### config.mk
export PLATFORM = asap7
export DESIGN_NAME = tap_decoder
export DESIGN_NICKNAME = d
export VERILOG_FILES = /design/src/rtl/tap_decoder.sv
export SDC_FILE = /design/constraint.sdc
export NUM_CORES = 1
export LEC_CHECK = 0
export BUFFER_PORTS_ARGS = -buffer_cell BUFx2_ASAP7_75t_R
export CAP_MARGIN = 20
export CORE_ASPECT_RATIO = 1.4
export CORE_MARGIN = 3
export CORE_UTILIZATION = 31
export CORNER = TC
export CTS_CLUSTER_SIZE = 30
export DETAILED_ROUTE_END_ITERATION = 8
export PLACE_DENSITY = 0.53
export SYNTH_ARGS = -nofsm -noshare
export SYNTH_HDL_FRONTEND = slang
export SYNTH_SLANG_ARGS = --single-unit
export TNS_END_PERCENT = 50
### constraint.sdc
# times in ps, capacitances in fF
create_clock -name tck -period 265 [get_ports tck]
set_clock_uncertainty 5 [all_clocks]
set_input_delay 13.25 -clock tck [delete_from_list [all_inputs] [get_ports tck]]
set_output_delay 13.25 -clock tck [all_outputs]
set_load 2 [all_outputs]
### src/rtl/tap_decoder.sv
// Receive side of the JTAG USER data register: deserialises TDI during Shift-DR
// and presents the word on Update-DR, rejecting frames of the wrong bit count.
module tap_decoder #(
    parameter int DATA_WIDTH = 32
) (
    input  logic                  tck,
    input  logic                  test_logic_reset,
    input  logic                  tdi,
    input  logic                  ir_is_user,
    input  logic                  capture_dr,
    input  logic                  shift_dr,
    input  logic                  update_dr,
    output logic [DATA_WIDTH-1:0] data,
    output logic                  valid,
    output logic                  length_error
);

    localparam int CNT_W = $clog2(DATA_WIDTH + 2);
    localparam logic [CNT_W-1:0] CNT_FULL = CNT_W'(DATA_WIDTH);
    localparam logic [CNT_W-1:0] CNT_SAT  = CNT_W'(DATA_WIDTH + 1);

    typedef enum logic {
        IDLE,
        SHIFT
    } state_t;

    state_t                  state, state_n;
    logic [DATA_WIDTH-1:0]   shift_reg, shift_reg_n;
    logic [CNT_W-1:0]        bit_cnt, bit_cnt_n;
    logic [DATA_WIDTH-1:0]   data_n;
    logic                    valid_n, length_error_n;

    always_ff @(posedge tck or posedge test_logic_reset) begin
        if (test_logic_reset) begin
            state        <= IDLE;
            shift_reg    <= '0;
            bit_cnt      <= '0;
            data         <= '0;
            valid        <= 1'b0;
            length_error <= 1'b0;
        end else begin
            state        <= state_n;
            shift_reg    <= shift_reg_n;
            bit_cnt      <= bit_cnt_n;
            data         <= data_n;
            valid        <= valid_n;
            length_error <= length_error_n;
        end
    end

    // Strobe priority is capture > update > shift; losing ir_is_user overrides all.
    always_comb begin
        state_n        = state;
        shift_reg_n    = shift_reg;
        bit_cnt_n      = bit_cnt;
        data_n         = data;
        valid_n        = 1'b0;
        length_error_n = 1'b0;
        unique case (state)
            IDLE: begin
                if (ir_is_user && capture_dr) begin
                    state_n   = SHIFT;
                    bit_cnt_n = '0;
                end
            end
            SHIFT: begin
                if (!ir_is_user) begin
                    state_n = IDLE;
                end else if (capture_dr) begin
                    bit_cnt_n = '0;
                end else if (update_dr) begin
                    state_n = IDLE;
                    if (bit_cnt == CNT_FULL) begin
                        data_n  = shift_reg;
                        valid_n = 1'b1;
                    end else begin
                        length_error_n = 1'b1;
                    end
                end else if (shift_dr) begin
                    shift_reg_n = {tdi, shift_reg[DATA_WIDTH-1:1]};
                    // Saturate so an overrun can never wrap back to a legal count.
                    if (bit_cnt != CNT_SAT) begin
                        bit_cnt_n = bit_cnt + 1'b1;
                    end
                end
            end
            default: state_n = IDLE;
        endcase
    end

endmodule

# Word-level counts from Yosys, hierarchy flattened
# Cells that the tools add are included.
[word_totals]
ff_bits = 73
inputBits = 7
wordCells = 43
[op_classes]
add_sub_neg = 1
n_eq_ne = 7
muxes = 22
n_bitwise = 3
n_reduce_logical = 4
[ops]
columns = ["cell", "count"]
rows = [
  ["$mux W6", 6],
  ["$reduce_and A5 Y1", 3],
  ["$mux W1", 14],
  ["$pmux W6 S2", 1],
  ["$add A6 B1 Y6 const B", 1],
  ["$eq A6 B6 Y1 const B", 1],
  ["$ne A3 B3 Y1 const B", 2],
  ["$ne A6 B6 Y1 const B", 1],
  ["$ne A2 B2 Y1 const B", 2],
  ["$ne A3 B2 Y1 const B", 1],
  ["$not A1 Y1", 3],
  ["$pmux W1 S2", 1],
  ["$logic_and A1 B1 Y1", 1],
]

# Logic depth before layout (Yosys ltp)
# Gate-level depths: netlist of the first run.
[logic_depth]
ltp_word = 7
depth_mapped = 5
mapped_depth_nobuf = 4

# Worst setup path before layout of the first run
# No wires, ideal clock.
[synth_path]
path_kind = "register to register"
from = "register bit_cnt[4]"
to = "register data[10]"
setup_ps = 23.5
arrival_ps = 211.5
required_ps = 236.5
setup_slack_ps = 25.0
path_stages_with_launch = 6
synth_period_minus_slack_ps = 240.0
path_cell_list = "DFFASRHQNx1 -> AND4x2 -> AND3x4 -> NAND2x2 -> BUFx6f -> AOI21x1"
[synth_via]
elab_chain_len = 2
[synth_rtl]
columns = ["item", "line", "rtl"]
rows = [
  ["from (decl)", "29", "logic [CNT_W-1:0] bit_cnt, bit_cnt_n;"],
  ["from (signal assigned)", "44", "bit_cnt <= bit_cnt_n;"],
  ["$eq A6 B6 Y1", "73", "if (bit_cnt == CNT_FULL) begin"],
  ["$reduce_and A5 Y1 (no source line)", "--", ""],
  ["to (signal assigned)", "45", "data <= data_n;"],
  ["to (decl)", "13", "output logic [DATA_WIDTH-1:0] data,"],
]
# No other way between the ends.
# A chain may end at the register's enable or synchronous reset.

# Worst setup path in the final report of the first run
[layout_path]
from = "register state"
to = "register data[7]"
[layout_via]
elab_chain_len = 1
[layout_rtl]
columns = ["item", "line", "rtl"]
rows = [
  ["from (decl)", "27", "state_t state, state_n;"],
  ["from (signal assigned)", "42", "state <= state_n;"],
  ["$reduce_and A5 Y1 (no source line)", "--", ""],
]
# No other way between the ends.

==> results.txt, run 1 <==
The worst relative slew slack came out at roughly three quarters. The achievable frequency came out at 4050 MHz. The overall die height came out at slightly above 20 um. Counting along the longest clock path gives a buffer depth of 2. The count of inserted antenna diode cells came out at 0.

The share of Yosys cell area claimed by the top area cell type came out at 57.5%. The number of gates resized after cts is 0. The number of H-tree levels came out at 3. The post-synthesis to final-layout area growth is 24.3%.

The count of max-cap constraint violations came out at 0. The final net count came out at 438. The total power density per cell area came out at approximately 9000 nW/um^2. After legalization and detailed placement, the total HPWL measured 648 um. The cell type group with the largest total delay on the critical path is simple AND/OR/NAND/NOR gates. The total routed wirelength came out at roughly 890 um. The critical path goes through NOR2x1, AND3x1, BUFx3, AND3x1, AOI21x1. The pre-antenna-repair detailed-routing pass consisted of 3 iterations. The fraction of registers with async set/reset is 100%. Counting stages on the worst path, the most repeated cell is AND3x1. The most critical setup path has its startpoint at state.

The worst-margin pin slew is 86.3 ps. Global routing used between 3 and 4% of the available tracks. Yosys instantiated no cell more often than DFFASRHQNx1. The leakage power figure came out at between 40 and 50 nW. In this run the remaining antenna-violating nets after routing total 0.

Across all layers, the routed design uses between 2000 and 3000 vias. The peak fanout along the critical path came out at 22. Summing every instance area after synthesis gives 48.1 um^2.

The post-CTS clock slew at the launch and capture registers of the worst setup and hold paths is roughly 21 ps. After routing, the total negative slack on setup checks comes to 0 ps. The number of clock buffers added by TritonCTS is 9. For the worst-skew pair, the clock arrives at the later sink with an insertion delay of a little over 60 ps.

The final number of max-transition violations is 0. The residual overflow from global routing is 0. By count the netlist is led by 73 x DFFASRHQNx1, 65 x AOI21x1, 47 x INVx1, 34 x AND3x1, 33 x AND2x2. The time the final worst path needs with I/O delays and setup came out at ~250 ps. The number of I/O port buffers is 40.

The data required time at the worst endpoint is around 320 ps. At the end of routability-driven placement, the weighted congestion stood at 0.515. CTS saw 73 sinks. The largest stage delay on the critical path is a little over 70 ps.

TritonCTS built the clock tree. The count of final hold-check violations is 0. The worst register-to-register path begins at state. The die covers approximately 340 um^2.

The average footprint of a synthesized cell came out at ~0.16 um^2. The die is 16.5 um wide. The total DRC errors in the routed layout is 0. The min-delay analysis places its worst path in the category input port to flip-flop. The synthesized design spends more area on one cell type than any other, namely DFFASRHQNx1. The worst hold path begins at shift_dr. The final worst-path cycle share is 93.2%. For the worst setup path, the data arrival time is roughly 300 ps. The area of placed instances came out at approximately 57 um^2. The total number of yosys warnings is 1. The via count of the first global-routing pass came out at 2803. The type of origin of the critical path is a flip-flop. The worst setup path is captured at a flip-flop. The first global-routing pass estimated roughly 1.5 mm of wire.

Row generation in the floorplan step produced 53 rows. The highest ir drop seen on vdd came out at approximately 0.0031 V. The average detailed-routed wire length per instance came out at 1.65 um. The area of the core came out at 150 um^2. 41 I/O pins were placed. For this run, the leading register cell type out of synthesis is DFFASRHQNx1. The slowest library cell on the worst path is DFFASRHQNx1.

The violation count after the first detailed-route iteration is 22. The minimum hold slack came out at 1.94 ps. The share of cells above drive strength 1 came out at between 20% and 30%. The flow ran to the end, and the final reports show no timing, DRC or antenna violations. The synthesized flop and latch total is 73.

Setup repair after global routing left no endpoint under its margin. The initial cell density of the core is between 30 and 40%. The kind of critical path is flip-flop to flip-flop.

Setup violations remaining at the end of the flow were counted as 0. By area the synthesized netlist is led by DFFASRHQNx1 57%, AOI21x1 16%, AND3x1 6.2%. The routed via count divided by cell count is approximately 5.4.

The count of mapped cells out of synthesis came out at 300. After routing the design area is 59.8 um^2. The fraction of the yosys area taken by sequential cells is between 50% and 60%. The count of different cell masters after synthesis came out at 25. The pin count of the biggest net entering global routing came out at slightly below 60. The count of buffer and inverter cells on the critical path is 1. The root buffer cell chosen for the clock tree is BUFx4.
-- worst register-to-register path: stages, from the launching register on --
cell and delay (ps):
DFFASRHQNx1 71, NOR2x1 29, AND3x1 42, BUFx3 43
AND3x1 40, AOI21x1 11
-- layout by cell type (no fill, tap or decap), types with 2 or more instances in the layout --
cell and instances:
AND2x2 33, AND3x1 34, AND4x2 2, AO21x1 2, AO32x1 2, AOI21x1 65, BUFx10 3, BUFx2 52
BUFx3 10, BUFx4 9, BUFx6f 3, BUFx8 2, DFFASRHQNx1 73, INVx1 46, NAND2x1 4, NOR2x1 4
OA211x2 2, OA21x2 3, OR3x1 2, TIEHIx1 73
-- cells by family (layout without fill, tap and decap cells) --
kind of cell / after synthesis / count (layout) / share of synthesized area, %
AND/OR/NAND/NOR: 83 / 83 / 15.7
AO/OA/AOI/OAI: 78 / 78 / 19.1
flip-flops: 73 / 73 / 57.5
buffers and inverters: 65 / 127 / 7.66
other: 1 / 73 / 0.0909
-- path summary, 6_finish.rpt --
path / endpoint / cells past startpoint / slack (ps)
min: bit_cnt[4] / 5 / 2
min reg2reg: shift_reg[0] / 1 / 51
max reg2reg: data[7] / 5 / 18
max in group asynchronous: shift_reg[5] / 5 / 207
max: data[7] / 5 / 18
min in group asynchronous: shift_reg[30] / 5 / 5
-- metrics by stage --
step	setup slack, ps	std cells	util [%]	power (mW)
after floorplan	25.0	372	-	0.325
after global placement	26.1	514	38.1	0.331
after detailed placement	21.7	514	38.1	0.331
after CTS	19.4	540	39.9	0.559
after global routing	10.4	540	39.9	0.571
final	18.1	540	39.9	0.553
-- report_power, final --
| part | switching, mW | internal, mW | leakage, nW |
|---|---|---|---|
| combinational | 0.0291 | 0.0177 | 33.1 |
| clock | 0.107 | 0.119 | 2.27 |
| sequential | 0.00485 | 0.275 | 14.6 |
-- layout make-up --
cell class	count	area [um^2]
fillers	765	90.1
inverters	47	2.07
well taps	106	3.09
flip-flops and latches	73	27.7
multi-input cells	161	16.7
tie cells	73	3.19
clock inverters	1	0.0875
repair buffers	66	5.31
clock buffers	13	1.68
-- repair_timing --
action	4_1_cts	5_1_grt
hold buffers	12	0
hold endpoints to repair	19	0
setup buffers	0	0
-- per-layer routing --
| metal | routed length [um] | track usage [%] | up-vias | share of wire, % |
|---|---|---|---|---|
| M1 | - | - | 1158 | - |
| M2 | 351 | 6.85 | 1663 | 39 |
| M3 | 453 | 6.48 | 86 | 51 |
| M4 | 62 | 1.36 | 24 | 7.0 |
| M5 | 23 | 1.15 | 0 | 2.6 |
| M6 | 0 | 0 | 0 | 0 |
| M7 | 0 | 0 | - | 0 |
No activity file was read; power rests on OpenSTA's default activity.
==> run 2, diff against run 1 <==
Settings changed: PLACE_DENSITY 0.53 to 0.62.
==> run 2 against run 1 <==
Compared with the run above:
- worst setup slack got worse by 9.4 ps
- flip-flop and latch count stayed put
- die area is the same
- critical path type unchanged
- critical path depth did not move
- routed wire length decreased by 2.4%
- global-route usage fell by 0.063 points
- total power increased by 1.7%
- fmax fell by 3.7%
- clock power up 4%
- critical endpoint is now data[9]
- register-to-register slack worse by 9 ps
- combinational power is essentially flat
==> results.txt, run 2 (synthesis results as in run 1) <==
The share of cells above drive strength 1 is between 20 and 30%. STA classifies the critical path endpoint as a flip-flop. The worst relative slew slack is 69.1%. Setup repair after global routing left no endpoint under its margin. The die outline width came out at 16.5 um. The data required time at the worst endpoint is 304 ps.

The residual overflow from global routing came out at 0. The die is 20.7 um tall. The run finished with clean final reports. The total DRC errors in the routed layout came out at 0. The number of ports placed on the die boundary came out at 41. The first global-routing pass estimated approximately 1.4 mm of wire.

After routing the design area is between 50 and 60 um^2. Dividing the detail-routed wire length by the instance count gives ~1.6 um. The area of the die came out at between 300 and 400 um^2. The final critical path takes up a little over nine tenths of the cycle. Row generation in the floorplan step produced 53 rows. The number of I/O port buffers is 40. For the finished layout, the period the worst path requires is about 260 ps. The total power density per cell area came out at between 9000 and 10000 nW/um^2. Counting instances, the worst hold path has a depth of 4. The routed via count divided by cell count is between 5 and 6. For this configuration, the core starts out at a cell density of between 30 and 40%. The path class of the tightest hold or removal check is input port to flip-flop. The HPWL after detailed placement came out at 646 um. STA classifies the critical path startpoint as a flip-flop. The count of final hold-check violations came to 0. For hold timing, the worst endpoint is bit_cnt[0].

The cell sitting at the root of the clock tree is a BUFx4. The area of placed instances is approximately 57 um^2. In this run the critical register-to-register path is captured at data[9]. The achievable frequency is 3900 MHz.

The count of fill cells added during filler insertion came out at 782. The worst-margin pin slew came out at 98.9 ps. In this run the critical register-to-register path is launched from bit_cnt[2]. In this run the remaining antenna-violating nets after routing total 0. The post-CTS clock slew at the launch and capture registers of the worst setup and hold paths is between 20 and 25 ps.

The highest ir drop seen on vdd is 0.00379 V. The worst-case reg-to-reg path depth came out at 5. The via count of the first global-routing pass is about 2900. The detailed-router iteration count before antenna repair came out at 3. The final number of max-transition violations came out at 0.

Clock latency on the worst-skew pair, taken at its later pin, is between 60 and 70 ps. Data on the critical path arrives at its endpoint at 295 ps. The H-tree was split into 3 levels. The violation count after the first detailed-route iteration came out at ~40. The setup TNS came out at 0 ps.

The count of inserted antenna diode cells came out at 0. Compared with the post-synthesis result, the final layout area differs by 24.5%. In this run the standard cell core region covers between 100 and 150 um^2. The final weighted congestion in routability-driven placement is approximately 0.52.

Max-cap violations in this run came to 0. The total number of clock tree sinks is between 70 and 80. The leakage power figure came out at between 40 and 50 nW. The clock tree buffer depth came out at 2. The pin count of the biggest net entering global routing is 45. The peak fanout along the critical path came out at 33. For this run, the total global-route usage over all layers was measured as between 3 and 4%. The hold path startpoint is update_dr. In the final design database the tool counted about 440 nets. Leaving out fill and tap cells, the most frequent cells in the layout are 73 x DFFASRHQNx1, 73 x TIEHIx1, 65 x AOI21x1.

The number of vias after detailed routing came out at approximately 3000. The worst setup path is of the flip-flop to flip-flop kind. TritonCTS built the clock tree. The total routed wirelength came out at 869 um. The number of buffers inserted by post-CTS setup repair is 0. The register-to-register path setup slack is between 8 and 9 ps. The count of endpoints failing setup in the final report is 0. Clock tree synthesis inserted a total of 9 buffers.
run 2: timing repair:
item,4_1_cts,5_1_grt
hold buffers,11,1
resized for setup,0,2
endpoints found under the hold margin,76,4
endpoints found under the setup margin,0,23
run 2: layout make-up:
class	instances	area (um^2)	area share (%)
clock buffer	13	1.68	2.80
clock inverter	3	0.233	0.389
inverter	47	2.07	3.46
multi-input combinational	161	16.7	27.9
sequential	73	27.7	46.2
tap	106	3.09	5.16
tie	73	3.19	5.33
timing repair buffer	65	5.25	8.76
run 2: worst max-delay path by stage:
stage / startpoint / endpoint
CTS: state / data[15]
detailed placement: state / data[15]
floorplan: bit_cnt[4] / data[10]
global placement: state / data[21]
global route: state / data[15]
finish: bit_cnt[2] / data[9]
run 2: stage by stage:
stage	total power, mW	setup slack, ps	utilization [%]	cells	hold WS (ps)
after floorplan	0.325	25.0	-	372	18.9
after global placement	0.331	15.6	38.1	513	35.7
after detailed placement	0.331	10.1	38.1	513	35.7
after CTS	0.566	6.71	39.9	540	1.99
after global routing	0.578	3.82	40.0	541	7.44
final	0.562	8.73	40.0	541	9.03
run 2: metal layers:
layer	track usage, %	routed length, um
M2	6.36	319
M3	6.54	451
M4	0.937	63
M5	1.70	35
M6	0	0
M7	0	0
run 2: critical path, stage by stage, from the launching register on:
cell,delay [ps]
DFFASRHQNx1,70
AND4x2,48
AND3x4,33
NAND2x2,9
BUFx6f,29
AOI21x1,23
run 2: report_power, final:
| part | leakage (nW) | switching, mW | internal, mW |
|---|---|---|---|
| combinational | 33.0 | 0.0295 | 0.0176 |
| sequential | 14.6 | 0.00509 | 0.275 |
| clock | 2.42 | 0.113 | 0.122 |
